**src/rtl/day10_lane_dispatcher.sv**
```systemverilog
// Round-robin job dispatcher over NUM_LANES solver lanes with in-order result collection.
// Optional statistics counters are enabled by defining DAY10_DISPATCH_STATS_EN.
module day10_lane_dispatcher #(
    parameter int NUM_LANES = 4,
    parameter int JOB_W     = 64,
    parameter int RES_W     = 16,
    parameter int CNT_W     = 32
) (
    input  logic                               clk,
    input  logic                               rst_n,
    input  logic                               in_valid,
    output logic                               in_ready,
    input  logic [JOB_W-1:0]                   in_job,
    input  logic                               in_last,
    output logic [NUM_LANES-1:0]               lane_start,
    output logic [NUM_LANES*JOB_W-1:0]         lane_job,
    input  logic [NUM_LANES-1:0]               lane_done,
    input  logic [NUM_LANES*RES_W-1:0]         lane_result,
    output logic [NUM_LANES-1:0]               lane_ack,
    output logic                               out_valid,
    input  logic                               out_ready,
    output logic [RES_W-1:0]                   out_result,
    output logic                               out_last,
    output logic [$clog2(NUM_LANES+1)-1:0]     inflight,
    output logic                               done,
    output logic [CNT_W-1:0]                   stat_jobs,
    output logic [CNT_W-1:0]                   stat_stall
);

    localparam int PTR_W = (NUM_LANES > 1) ? $clog2(NUM_LANES) : 1;
    localparam int INF_W = $clog2(NUM_LANES+1);
    localparam logic [PTR_W-1:0] LAST_LANE = PTR_W'(NUM_LANES-1);

    typedef enum logic [1:0] {
        L_IDLE,
        L_START,
        L_BUSY,
        L_HELD
    } lane_state_t;

    lane_state_t             state_q [NUM_LANES];
    lane_state_t             state_d [NUM_LANES];
    logic [JOB_W-1:0]        job_q   [NUM_LANES];
    logic [RES_W-1:0]        res_q   [NUM_LANES];
    logic [NUM_LANES-1:0]    last_q;
    logic [NUM_LANES-1:0]    ack_q;
    logic [NUM_LANES-1:0]    capture;
    logic [PTR_W-1:0]        dp_q;
    logic [PTR_W-1:0]        cp_q;
    logic                    input_closed_q;
    logic                    live_q;
    logic                    done_q;
    logic                    accept;
    logic                    out_fire;

    // live_q keeps in_ready low while reset is held, so every output reads 0 in reset.
    always_comb begin
        in_ready   = live_q && !input_closed_q && (state_q[dp_q] == L_IDLE);
        out_valid  = (state_q[cp_q] == L_HELD);
        out_result = res_q[cp_q];
        out_last   = last_q[cp_q];
        accept     = in_valid && in_ready;
        out_fire   = out_valid && out_ready;
        done       = done_q;
        for (int unsigned i = 0; i < NUM_LANES; i++) begin
            capture[i] = (state_q[i] == L_BUSY) && lane_done[i];
        end
    end

    // Lane FSM state register
    always_ff @(posedge clk or negedge rst_n) begin
        if (!rst_n) begin
            for (int unsigned i = 0; i < NUM_LANES; i++) begin
                state_q[i] <= L_IDLE;
            end
        end else begin
            for (int unsigned i = 0; i < NUM_LANES; i++) begin
                state_q[i] <= state_d[i];
            end
        end
    end

    // Lane FSM next state
    always_comb begin
        for (int unsigned i = 0; i < NUM_LANES; i++) begin
            state_d[i] = state_q[i];
            case (state_q[i])
                L_IDLE:  if (accept && dp_q == PTR_W'(i)) state_d[i] = L_START;
                L_START: state_d[i] = L_BUSY;
                L_BUSY:  if (lane_done[i]) state_d[i] = L_HELD;
                L_HELD:  if (out_fire && cp_q == PTR_W'(i)) state_d[i] = L_IDLE;
                default: state_d[i] = L_IDLE;
            endcase
        end
    end

    // Lane FSM outputs
    always_comb begin
        lane_start = '0;
        lane_job   = '0;
        lane_ack   = ack_q;
        inflight   = '0;
        for (int unsigned i = 0; i < NUM_LANES; i++) begin
            lane_start[i]              = (state_q[i] == L_START);
            lane_job[i*JOB_W +: JOB_W] = job_q[i];
            if (state_q[i] != L_IDLE) begin
                inflight = inflight + INF_W'(1);
            end
        end
    end

    always_ff @(posedge clk or negedge rst_n) begin
        if (!rst_n) begin
            for (int unsigned i = 0; i < NUM_LANES; i++) begin
                job_q[i] <= '0;
                res_q[i] <= '0;
            end
            last_q <= '0;
            ack_q  <= '0;
        end else begin
            ack_q <= capture;
            for (int unsigned i = 0; i < NUM_LANES; i++) begin
                if (accept && dp_q == PTR_W'(i)) begin
                    job_q[i]  <= in_job;
                    last_q[i] <= in_last;
                end
                if (capture[i]) begin
                    res_q[i] <= lane_result[i*RES_W +: RES_W];
                end
            end
        end
    end

    always_ff @(posedge clk or negedge rst_n) begin
        if (!rst_n) begin
            dp_q           <= '0;
            cp_q           <= '0;
            input_closed_q <= 1'b0;
            live_q         <= 1'b0;
            done_q         <= 1'b0;
        end else begin
            live_q <= 1'b1;
            if (accept) begin
                dp_q <= (dp_q == LAST_LANE) ? '0 : dp_q + 1'b1;
                if (in_last) input_closed_q <= 1'b1;
            end
            if (out_fire) begin
                cp_q <= (cp_q == LAST_LANE) ? '0 : cp_q + 1'b1;
                if (out_last) done_q <= 1'b1;
            end
        end
    end

`ifdef DAY10_DISPATCH_STATS_EN
    logic [CNT_W-1:0] jobs_q;
    logic [CNT_W-1:0] stall_q;

    always_ff @(posedge clk or negedge rst_n) begin
        if (!rst_n) begin
            jobs_q  <= '0;
            stall_q <= '0;
        end else begin
            if (accept && jobs_q != '1) jobs_q <= jobs_q + 1'b1;
            if (in_valid && !in_ready && !input_closed_q && stall_q != '1) stall_q <= stall_q + 1'b1;
        end
    end

    assign stat_jobs  = jobs_q;
    assign stat_stall = stall_q;
`else
    assign stat_jobs  = '0;
    assign stat_stall = '0;
`endif

endmodule

```
**config.mk**
```make
export PLATFORM = asap7
export DESIGN_NAME = day10_lane_dispatcher
export DESIGN_NICKNAME = d
export VERILOG_FILES = /design/src/rtl/day10_lane_dispatcher.sv
export SDC_FILE = /design/constraint.sdc
export NUM_CORES = 1
export LEC_CHECK = 0
export ABC_AREA = 1
export BUFFER_PORTS_ARGS = -buffer_cell BUFx2_ASAP7_75t_R
export CAP_MARGIN = 20
export CORE_MARGIN = 0.5
export CORE_UTILIZATION = 58
export CORNER = BC
export DETAILED_ROUTE_END_ITERATION = 12
export HOLD_SLACK_MARGIN = 8.0
export PLACE_DENSITY = 0.87
export SYNTH_ARGS = -nofsm -noshare
export SYNTH_HDL_FRONTEND = slang
export SYNTH_SLANG_ARGS = --single-unit
```
**constraint.sdc**
```tcl
# times in ps, capacitances in fF
create_clock -name clk -period 555 [get_ports clk]
set_input_delay 83.25 -clock clk [delete_from_list [all_inputs] [get_ports clk]]
set_output_delay 83.25 -clock clk [all_outputs]
set_load 3 [all_outputs]
```
# Yosys cells after proc, flatten, opt, wreduce, memory -nomap -nowiden
# Cells that the tools add are included.
[word_totals]
reg_bits = 343
output_inout_bits = 351
elab_cells = 130
[classes]
addsub = 5
magnitude_cmp = 3
n_eq_ne = 31
muxes = 33
bitwise_logic = 2
reduce_logical = 34
[ops]
columns = ["op", "count"]
rows = [
  ["$mux 2", 18],
  ["$bmux 16 s2", 1],
  ["$mux 16", 2],
  ["$pmux 2 s4", 4],
  ["$eq 2x2->1 const B", 13],
  ["$ne 2x2->1 const B", 12],
  ["$logic_and 1x1->1", 16],
  ["$logic_not 2->1", 7],
  ["$eq 2x1->1 const B", 6],
  ["$reduce_and 3->1", 4],
  ["$add 3x1->3 const B", 3],
  ["$mux 3", 3],
  ["$bmux 2 s2", 2],
  ["$reduce_bool 2->1", 4],
  ["$ge 3x3->1 const B", 2],
  ["$not 2->3", 2],
  ["$add 2x1->2 const B", 2],
  ["$reduce_and 2->1", 2],
  ["$lt 2x3->1 const B", 1],
  ["$bmux 1 s2", 1],
  ["$mux 1", 2],
  ["$logic_not 1->1", 1],
]

# Depth between registers and ports, before layout
# Gate-level depths: netlist of run 1.
[logic_depth]
ltp_word = 10
mapped_depth = 10
mapped_depth_nobuf = 9

# Worst setup path before layout of run 1
# OpenSTA, ideal clock, no wires.
[synth_timing]
path_kind = "reg2out"
start = "register cp_q[0]"
end = "output out_result[10]"
arrival_ps = 204.5
required_ps = 471.8
path_slack_ps = 267.3
path_stages_with_launch = 8
cell_sequence = "DFFASRHQNx1 > BUFx2 > INVx1 > NOR2x1 > INVx1 > BUFx3 > OAI22x1 > AO221x1"
[synth_via]
elab_chain_cells = 4
[synth_lines]
columns = ["item", "line_no", "rtl"]
rows = [
  ["start: declaration", "49", "logic [PTR_W-1:0] cp_q;"],
  ["start signal: assignment", "148", "cp_q <= (cp_q == LAST_LANE) ? '0 : cp_q + 1'b1;"],
  ["$not 2->3 (implied by the code)", "60", "out_result = res_q[cp_q];"],
  ["$bmux 16 s2", "60", ""],
  ["$mux 16 (implied by the code) (2 in a row)", "60", ""],
  ["end: declaration", "22", "output logic [RES_W-1:0] out_result,"],
]
# Every way passes these cells. The select of a mux whose other input is x is not followed.

# Worst setup path after layout of run 1
[layout_timing]
start = "register cp_q[0]"
end = "output out_result[9]"
# Same word-level chain as after synthesis.

==> summary.txt, run 1 <==
Route
  – Wirelength, routed: 5060 microns
  – Total number of vias: 16.6k
  – Pre-Repair DR Iteration Count: 4
  – DRC: 0
  – Iter 0 DRT Violations: 423
  – DR WL M3: 2510 microns
  – M2 Routed Length: 1470 microns
  – Vias per inst: 6.44
  – DR WL/cell: 1.96 microns
  – Remaining antenna violation count after routing: 0
  – DR WL M4: 788 microns

Power and ir drop
  – Switching part of the total: 0.375
  – Int Pwr: 2.65 mW
  – Total Power: 4.24 mW
  – Sw Pwr: 1.59 mW
  – Max IR drop VDD: 3750 uV
  – Leak: 120 nW
  – Clock share of power: 0.193
  – Combinational share of power: 0.435
  – Power Density: 14800 mW/mm^2
  – Seq pwr share: 0.372

Logic synthesis
  – Post-synthesis register bit count: 343
  – Asr flop ratio synth: 1.00
  – Synth Warn #: 1
  – Synthesized area: 232 sq um
  – Syn Area/Cell: 0.139 sq um
  – Seq/Total Area, Yosys: 0.560
  – Ys flop type: DFFASRHQNx1
  – Synth Instances: 1670
  – Distinct cells, synth: 26

Timing
  – Setup ws final: 121 ps
  – Worst Skew: 4.81 ps
  – Slew Limit Fails: 0
  – # setup viols final: 0
  – Period utilization: 0.782
  – Final hold vios: 0
  – Crit path time final: 434 ps
  – Fmax: 2.30 GHz
  – Total negative slack: 0 ps
  – Worst slew pin tran: 283 ps
  – Unrepaired setup endpoints after global routing: no
  – WHS: 18.7 ps
  – Rel. slew slack: 0.115

Clocking
  – Post-CTS Setup Inserts: 0
  – CTS Root Cell: BUFx4
  – CTS Buf Count: 38
  – CTS tree: done
  – Worst-skew pair later-pin latency: 74 ps
  – CTS H-Tree Depth: 2
  – Clk buf depth: 3
  – Clock Sink Count: 343
  – CTS clk-pin slew, worst paths: 12 ps

Critical path
  – Crit path required time: 472 ps
  – Slowest cell on crit path: DFFASRHQNx1
  – Path depth of the worst reg2reg path: 9
  – CP peak stage delay: 69 ps
  – Critical Setup Path Class: reg2out
  – Type of destination of the critical path: output pin
  – Cell repeated most along the worst path: INVx1
  – Critical path launch point type: flip-flop
  – R2r setup slk: 192 ps
  – CP arrival: 351 ps
  – Worst flop-to-flop path startpoint: state_q[0]$_DFFE_PN0P_
  – Worst R2R End: lane_job[165]$_DFFE_PN0P_
  – Crit-path cells: INVx1 -> NOR2x1 -> INVx1 -> OAI22x1 -> AO221x1 -> BUFx2
  – CP max FO: 15

Placement
  – Dpl hpwl: 3690 microns
  – GP Congestion: 0.582
  – DP Cell Count: 2510
  – Pre-CTS setup slack: 207 ps
  – Input/output buffers: 423

Floorplan
  – Initial Utilization: 0.591
  – Die width: 21.0 microns
  – Rows: 73
  – IO Pins: 488
  – Die Ht: 21.0 microns
  – Total die area: 441 sq um
  – Core area: 393 sq um

Global route
  – Vias in the first global route: 15.5k
  – Largest net degree at the start of global routing: 127
  – First-pass GRT wire length: 7790 microns
  – GR Overflow Total: 0
  – Tot GR Track Use: 0.138

Layout
  – Non-filler cells, final: 2581
  – Area of the multi-input gates: 72.8 sq um
  – Fill cell count: 1879
  – Nets: 2543
  – Layout cell share with drive strength beyond 1: 0.217
  – Reg area: 130 sq um
  – Diodes inserted: 0
  – Area growth syn-to-layout: 23.1%

Min path
  – HP Class: in2async

Flow run
  – # Max-Cap Violations: 0

Run status
  – Status: complete, no violations
==> sequential cells by signal (all words and copies together) (netlist names), 2 cells and up <==
signal / count
cp_q: 2
dp_q: 2
lane_ack: 4
lane_job: 256
last_q: 4
res_q: 64
state_q: 8
==> power by group through the flow <==
| stage | Combinational (mW) | Sequential [mW] | Clock [mW] |
|---|---|---|---|
| 3_5_place_dp | 1.83 | 1.59 | 0 |
| 4_1_cts | 1.84 | 1.58 | 0.821 |
| 5_1_grt | 1.92 | 1.59 | 0.852 |
| 3_3_place_gp | 1.81 | 1.59 | 0 |
| 6_report | 1.85 | 1.58 | 0.820 |
| 2_1_floorplan | 1.33 | 1.55 | 0 |
==> through the flow <==
stage | util | instance area (sq um)
3_3_place_gp | 0.699 | 274
5_1_grt | 0.728 | 286
6_report | 0.728 | 286
4_1_cts | 0.727 | 285
3_5_place_dp | 0.699 | 274
2_1_floorplan | - | 250
==> layout make-up <==
cell class	instances	area share
Clock buffer	68	0.0380
Clock inverter	1	0.000255
Inverter	395	0.0605
Multi-Input combinational cell	783	0.255
Sequential cell	343	0.455
Tap cell	146	0.0149
Tie cell	408	0.0624
Timing Repair Buffer	437	0.114
==> Yosys cell counts (5+ instances only) <==
cell type	count	share of area
AND3x1	22	0.0083
AO21x1	327	0.12
AO221x1	17	0.011
AO22x1	5	0.0028
AOI21x1	5	0.0025
BUFx2	121	0.038
BUFx3	6	0.0023
BUFx4f	8	0.0040
BUFx6f	12	0.0075
DFFASRHQNx1	343	0.56
INVx1	395	0.074
NAND2x1	17	0.0064
NAND2x2	8	0.0050
NOR2x1	336	0.13
OAI21x1	12	0.0060
OAI22x1	15	0.0094
XOR2x2	5	0.0035
==> placed cells by master (no fill, tap or decap), types with 6 or more instances in the layout <==
cell         synthesis  routed
TIEHIx1              1     344
NOR2x1             336     336
BUFx2              121     432
AO21x1             327     327
DFFASRHQNx1        343     343
NAND2x1             17      17
OAI21x1             12      12
AO221x1             17      17
OAI22x1             15      15
NAND2x2              8       8
BUFx8                0      50
BUFx6f              12       7
BUFx3                6       6
TIELOx1              1      64
INVx1              395     395
AND3x1              22      22
==> critical path: cells and delay by family (launching register included) <==
kind | cells | cell delay, ps
AO/OA/AOI/OAI | 2 | 49
buffers and inverters | 3 | 124
flip-flops | 1 | 69
AND/OR/NAND/NOR | 1 | 25
==> cell families (layout without fill, tap and decap cells) <==
| group | count (synthesis) | in the layout | share of synthesized area |
|---|---|---|---|
| flops | 343 | 343 | 0.560 |
| fa+ha+maj | 1 | 1 | 0.000565 |
| xor+xnor | 5 | 5 | 0.00345 |
| other cells | 2 | 408 | 0.000377 |
| compound gates | 384 | 384 | 0.156 |
| simple gates | 393 | 393 | 0.153 |
| buf+inv | 542 | 901 | 0.126 |
==> worst max-delay path by stage <==
stage / startpoint / end / slack [ps] / cells past startpoint
after floorplan: cp_q[0]$_DFFE_PN0P_ / out_result[10] / 267 / 7
after global placement: cp_q[0]$_DFFE_PN0P_ / out_result[11] / 216 / 6
after detailed placement: cp_q[0]$_DFFE_PN0P_ / out_result[9] / 207 / 6
after CTS: cp_q[0]$_DFFE_PN0P_ / out_result[9] / 127 / 6
after global routing: cp_q[0]$_DFFE_PN0P_ / out_result[9] / 109 / 6
final: cp_q[0]$_DFFE_PN0P_ / out_result[9] / 121 / 6
==> routing by layer <==
layer	global-route usage	share of wire
M2	0.303	0.29
M3	0.285	0.50
M4	0.0489	0.16
M5	0.0444	0.059
M6	0	0
M7	0	0
==> repair_timing <==
action | in CTS | in global routing
hold endpoints to repair | 0 | 2
hold buffers | 0 | 1
gates resized for setup | 0 | 0
Power figures use the tool's default switching activity.
==> inputs of run 2 (changes only) <==
--- a/config.mk
+++ b/config.mk
@@ -9,11 +9,11 @@
 export BUFFER_PORTS_ARGS = -buffer_cell BUFx2_ASAP7_75t_R
 export CAP_MARGIN = 20
 export CORE_MARGIN = 0.5
-export CORE_UTILIZATION = 58
+export CORE_UTILIZATION = 54
 export CORNER = BC
 export DETAILED_ROUTE_END_ITERATION = 12
 export HOLD_SLACK_MARGIN = 8.0
-export PLACE_DENSITY = 0.87
+export PLACE_DENSITY = 0.82
 export SYNTH_ARGS = -nofsm -noshare
 export SYNTH_HDL_FRONTEND = slang
 export SYNTH_SLANG_ARGS = --single-unit
==> constraint.sdc (replaced) <==
# times in ps, capacitances in fF
create_clock -name clk -period 405 [get_ports clk]
set_input_delay 60.75 -clock clk [delete_from_list [all_inputs] [get_ports clk]]
set_output_delay 60.75 -clock clk [all_outputs]
set_load 3 [all_outputs]
==> run 2 against run 1 <==
Against the previous run: cell area rose by 3.4%; clock skew rose by 2.6 ps; worst setup slack got worse by 91 ps; via count rose by 5.4%; utilization fell by 3.1 points; clock power rose by 33%; largest power group unchanged; count of clock-buffer cells in the layout fell by 3; global-route usage fell by 0.10 points; power rose by 37%; flip-flop and latch count did not move; critical path type unchanged.
==> summary.txt, run 2 (same netlist as run 1, synthesis figures left out) <==
Critical path
  – R2r setup slk: 89 ps (-103 ps)
  – Crit path required time: 344 ps (-128 ps)
  – Path depth of the worst reg2reg path: 8 (-1)
  – CP max FO: 9 (-6)
  – Worst flop-to-flop path startpoint: state_q[0]$_DFFE_PN0P_
  – Worst Setup SP: cp_q[0]$_DFFE_PN0P_
  – Worst R2R End: lane_job[157]$_DFFE_PN0P_
  – Type of destination of the critical path: output pin
  – Critical Setup Path Class: reg2out
  – CP arrival: 314 ps (-36 ps)
  – Critical path launch point type: flip-flop

Route
  – Vias per inst: 6.44 (about the same)
  – Wirelength, routed: 5470 microns (+8.1%)
  – DR WL/cell: 2.01 microns (+2.6%)
  – DRC: 0 (unchanged)
  – Pre-Repair DR Iteration Count: 4 (unchanged)
  – Remaining antenna violation count after routing: 0 (unchanged)
  – Total number of vias: 17.5k (+5.4%)
  – Iter 0 DRT Violations: 463 (+9.5%)

Clocking
  – CTS clk-pin slew, worst paths: 12 ps (about the same)
  – CTS Root Cell: BUFx4
  – CTS H-Tree Depth: 2 (unchanged)
  – Post-cts sizing count: 0 (unchanged)
  – CTS tree: done
  – Worst-skew pair later-pin latency: 76 ps (+2 ps)
  – CTS Buf Count: 39 (+2.6%)
  – Clk buf depth: 3 (unchanged)
  – Clock Sink Count: 343 (unchanged)

Placement
  – GP Congestion: 0.588 (+1.0%)
  – Area after DPL: 276 sq um (+0.70%)
  – Dpl hpwl: 3820 microns (+3.5%)
  – Input/output buffers: 423 (unchanged)

Floorplan
  – Die width: 21.7 microns (+3.5%)
  – Initial Utilization: 0.547 (-0.0441)
  – IO Pins: 488 (unchanged)
  – Rows: 76 (+4.1%)
  – Total die area: 472 sq um (+7.0%)
  – Core area: 424 sq um (+8.1%)
  – Die Ht: 21.7 microns (+3.5%)

Flow run
  – # Max-Cap Violations: 0 (unchanged)

Timing
  – Total negative slack: 0 ps (unchanged)
  – Worst Skew: 7.45 ps (+2.64 ps)
  – Slew Limit Fails: 0 (unchanged)
  – # setup viols final: 0 (unchanged)
  – Crit path time final: 375 ps
  – Worst slew pin tran: 229 ps (-53.8 ps)
  – Final hold vios: 0 (unchanged)
  – Fmax: 2.67 GHz
  – Rel. slew slack: 0.283 (+0.168)
  – Period utilization: 0.926
  – Unrepaired setup endpoints after global routing: no

Layout
  – Layout cell share with drive strength beyond 1: 0.257 (+0.0400)
  – Fill cell count: 2041 (+8.6%)
  – Diodes inserted: 0 (unchanged)
  – Reg area: 130 sq um (unchanged)
  – Commonest non-fill, non-tap cell in the layout: BUFx2
  – Largest register FFs: 256 (unchanged)
  – Post-Layout Inst Area: 296 sq um (+3.4%)
  – Area of the multi-input gates: 72.8 sq um (unchanged)
  – Commonest non-fill, non-tap cells in the layout: BUFx2, INVx1, TIEHIx1
  – Area growth syn-to-layout: 27.3%
  – Nets: 2678 (+5.3%)

Global route
  – First-pass GRT wire length: 8380 microns (+7.7%)
  – Tot GR Track Use: 0.137 (-0.00101)
  – Vias in the first global route: 16.1k (+4.1%)
  – Largest net degree at the start of global routing: 84 (-34%)
  – GR Overflow Total: 0 (unchanged)

Power and ir drop
  – Leak: 127 nW (+5.6%)
  – Power Density: 19700 mW/mm^2 (+33%)
  – Max IR drop VDD: 6130 uV (+64%)

Min path
  – HP Class: in2async

Run status
  – Status: complete, no violations
==> run 2: cell count changes in the layout (fill, tap and decap cells not counted), sizes merged <==
cell / change
BUF: +131
==> run 2: how the worst max path moves through the flow <==
stage	end	slack, ps	depth (start not counted)
6_report	out_result[9]	30	7
5_1_grt	out_result[8]	18	7
4_1_cts	out_result[9]	6	7
3_5_place_dp	out_result[9]	87	7
3_3_place_gp	out_result[5]	92	7
2_1_floorplan	out_result[10]	140	7
==> run 2: critical path: stages (launching register included) <==
cell	delay [ps]
DFFASRHQNx1	54
INVx1	31
NOR2x1	23
INVx1	40
BUFx3	33
OAI22x1	13
AO221x1	26
BUFx2	18
==> run 2: power breakdown <==
group	total, mW	switching [mW]	internal, mW
clock	1.09	0.446	0.643
combinational	2.59	1.51	1.08
sequential	2.16	0.257	1.90
total	5.83	2.21	3.62
==> run 2: routing by layer <==
metal  vias up  track usage  wire, microns
M7           -            0              0
M5           2       0.0380            264
M4         361       0.0498            831
M2        9238        0.304           1640
M6           2            0              0
M1        6289            -              -
M3        1622        0.283           2740
==> run 2: repair_timing <==
item / in CTS / in global routing
hold endpoints to repair: 132 / 8
setup buffers: 0 / 3
setup endpoints to repair: 0 / 9
hold buffers: 109 / 8
==> run 2: layout make-up <==
cell class                 count  share of cell area
tie                          408              0.0604
inverter                     395              0.0585
timing repair buffer         571               0.145
clock buffer                  65              0.0348
tap                          152              0.0150
clock inverter                 1            0.000247
multi-input combinational    783               0.246
sequential                   343               0.440
==> run 2: stage by stage <==
stage | hold slack (ps) | instances | total power, mW | utilization | worst slack (ps)
floorplan | 36.0 | 2076 | 3.94 | - | 140
global placement | 37.3 | 2532 | 4.66 | 0.651 | 92.2
detailed placement | 37.8 | 2532 | 4.69 | 0.651 | 87.3
CTS | 8.00 | 2707 | 5.80 | 0.694 | 6.26
global route | 8.13 | 2718 | 6.00 | 0.696 | 18.2
finish | 12.9 | 2718 | 5.83 | 0.696 | 29.8
==> inputs of run 3 (changes only) <==
--- a/config.mk
+++ b/config.mk
@@ -8,7 +8,6 @@
 export ABC_AREA = 1
 export BUFFER_PORTS_ARGS = -buffer_cell BUFx2_ASAP7_75t_R
 export CAP_MARGIN = 20
-export CORE_MARGIN = 0.5
 export CORE_UTILIZATION = 54
 export CORNER = BC
 export DETAILED_ROUTE_END_ITERATION = 12
==> constraint.sdc (replaced) <==
# times in ps, capacitances in fF
create_clock -name clk -period 405 [get_ports clk]
set_input_delay 60.75 -clock clk [delete_from_list [all_inputs] [get_ports clk]]
set_output_delay 60.75 -clock clk [all_outputs]
set_load 1 [all_outputs]
==> run 3 against run 2 <==
Against the previous run: die area increased by 9.4%; combinational power decreased by 14%; maximum frequency decreased by 0.77%; critical path type unchanged; worst hold slack got worse by 0.47 ps; worst setup slack got worse by 2.9 ps; critical path depth decreased by 2; register-to-register slack improved by 4 ps.
==> summary.txt, run 3 (same netlist as run 1, synthesis figures left out) <==
Critical path
  – CP arrival: 317 ps (+3 ps)
  – Slowest cell on crit path: INVx1
  – Critical Setup Path Class: reg2out
  – Type of destination of the critical path: output pin
  – Critical path launch point type: flip-flop
  – Delay-heaviest family, CP: buffers and inverters
  – CP peak stage delay: 72 ps (+19 ps)
  – CP max FO: 16 (+7)
  – Worst path buffer plus inverter count: 2 (-2)
  – Crit-path cells: NOR2x1 -> INVx1 -> OAI22x1 -> AO221x1 -> BUFx2
  – Crit path required time: 344 ps (about the same)

Layout
  – Nets: 2675 (-0.11%)
  – Non-filler cells, final: 2716 (-0.074%)
  – Area growth syn-to-layout: 26.6%
  – Layout cell share with drive strength beyond 1: 0.257 (about the same)
  – Fill cell count: 2030 (-0.54%)
  – Post-Layout Inst Area: 294 sq um (-0.54%)
  – Commonest non-fill, non-tap cell in the layout: BUFx2
  – Largest register FFs: 256 (unchanged)
  – Commonest non-fill, non-tap cells in the layout: BUFx2, INVx1, TIEHIx1
  – Diodes inserted: 0 (unchanged)

Floorplan
  – IO Pins: 488 (unchanged)
  – Total die area: 517 sq um (+9.4%)
  – Rows: 76 (unchanged)
  – Initial Utilization: 0.547 (unchanged)
  – Die Ht: 22.7 microns (+4.6%)
  – Die width: 22.7 microns (+4.6%)
  – Core area: 424 sq um (unchanged)

Timing
  – WHS: 12.4 ps (-0.472 ps)
  – Setup ws final: 26.9 ps (-2.92 ps)
  – Unrepaired setup endpoints after global routing: no
  – Slew Limit Fails: 0 (unchanged)
  – Final hold vios: 0 (unchanged)
  – # setup viols final: 0 (unchanged)
  – Crit path time final: 378 ps (+2.92 ps)
  – Total negative slack: 0 ps (unchanged)
  – Rel. slew slack: 0.256 (-0.0269)
  – Period utilization: 0.934 (+0.00722)
  – Fmax: 2.64 GHz (-0.77%)
  – Worst slew pin tran: 238 ps (+8.62 ps)
  – Worst Skew: 6.41 ps (-1.04 ps)

Placement
  – Input/output buffers: 423 (unchanged)
  – GP Congestion: 0.581 (-1.2%)
  – Area after DPL: 277 sq um (+0.14%)
  – Dpl hpwl: 4110 microns (+7.5%)
  – DP Cell Count: 2537 (+0.20%)
  – Pre-CTS setup slack: 81.6 ps (-5.74 ps)

Route
  – Iter 0 DRT Violations: 537 (+16%)
  – DR WL M3: 2840 microns (+3.5%)
  – M2 Routed Length: 1690 microns (+3.1%)
  – DR WL M4: 950 microns (+14%)
  – Total number of vias: 17.6k (+0.75%)
  – Remaining antenna violation count after routing: 0 (unchanged)
  – Pre-Repair DR Iteration Count: 5 (+1)
  – Wirelength, routed: 5780 microns (+5.7%)
  – Vias per inst: 6.50 (+0.82%)
  – DRC: 0 (unchanged)
  – DR WL/cell: 2.13 microns (+5.8%)

Clocking
  – CTS Buf Count: 40 (+2.6%)
  – Clock Sink Count: 343 (unchanged)
  – CTS clk-pin slew, worst paths: 13 ps (about the same)
  – Clk buf depth: 3 (unchanged)
  – CTS Root Cell: BUFx4
  – CTS H-Tree Depth: 2 (unchanged)
  – CTS tree: done
  – Worst-skew pair later-pin latency: 75 ps (about the same)

Global route
  – Tot GR Track Use: 0.129 (-0.00753)
  – Vias in the first global route: 16.1k (-0.11%)
  – GR Overflow Total: 0 (unchanged)
  – Largest net degree at the start of global routing: 75 (-11%)
  – First-pass GRT wire length: 8530 microns (+1.7%)

Flow run
  – # Max-Cap Violations: 0 (unchanged)

Min path
  – HP Class: in2reg

Power and ir drop
  – Leak: 126 nW (-0.91%)
  – Power Density: 18200 mW/mm^2 (-7.6%)
  – Max IR drop VDD: 6040 uV (-1.5%)

Run status
  – Status: complete, no violations
## run 3: cell count changes in the layout (fill, tap and decap cells not counted)
cell / delta
BUFx8: -6
BUFx12: -3
BUFx2: +4
INVx2: +1
BUFx24: -1
INVx3: +1
BUFx6f: -1
BUFx3: +3
INVx1: -1
INVx5: +1
## run 3: layout make-up
| cell class | instances | area (sq um) | area share |
|---|---|---|---|
| Sequential cell | 343 | 130 | 0.442 |
| Multi-Input combinational cell | 783 | 72.8 | 0.248 |
| Timing Repair Buffer | 567 | 42.5 | 0.145 |
| Tie cell | 408 | 17.8 | 0.0607 |
| Inverter | 395 | 17.3 | 0.0588 |
| Clock buffer | 65 | 8.82 | 0.0300 |
| Tap cell | 152 | 4.43 | 0.0151 |
| Clock inverter | 3 | 0.248 | 0.000843 |
## run 3: final timing paths
kind / from / to / slack (ps) / depth (start not counted)
max: cp_q[0]$_DFFE_PN0P_ / out_result[13] / 27 / 5
max in group asynchronous: rst_n / lane_job[103]$_DFFE_PN0P_ / 246 / 5
min in group asynchronous: rst_n / lane_job[196]$_DFFE_PN0P_ / 23 / 4
min reg2reg: done$_DFFE_PN0P_ / done$_DFFE_PN0P_ / 38 / 1
max reg2reg: state_q[0]$_DFFE_PN0P_ / lane_job[161]$_DFFE_PN0P_ / 93 / 8
min: lane_result[59] / res_q[11]$_DFFE_PN0P_ / 12 / 3
## run 3: stage by stage
step / utilization / power (mW)
floorplan: - / 3.59
CTS: 0.689 / 5.33
detailed placement: 0.652 / 4.34
global route: 0.693 / 5.53
global placement: 0.652 / 4.31
finish: 0.693 / 5.36
## run 3: what timing repair did
action                                 CTS  global route
resized for setup                        1             0
hold buffers                            90            21
endpoints found under the hold margin  105            21
setup buffers                            0             0
setup endpoints to repair                1             0
## run 3: report_power, final
group | leakage [nW] | internal (mW) | switching [mW]
sequential | 37.4 | 1.90 | 0.264
clock | 7.38 | 0.530 | 0.448
combinational | 81.3 | 1.06 | 1.16
total | 126 | 3.49 | 1.87
## run 3: tightest hold or removal path, cell delays in order
cell,delay (ps)
BUFx2,11
BUFx2,13
AO21x1,15
## run 3: layer usage
metal | vias to the layer above | track usage
M2 | 9272 | 0.280
M1 | 6284 | -
M6 | 0 | 0
M3 | 1725 | 0.268
M5 | 6 | 0.0382
M4 | 358 | 0.0504
M7 | - | 0
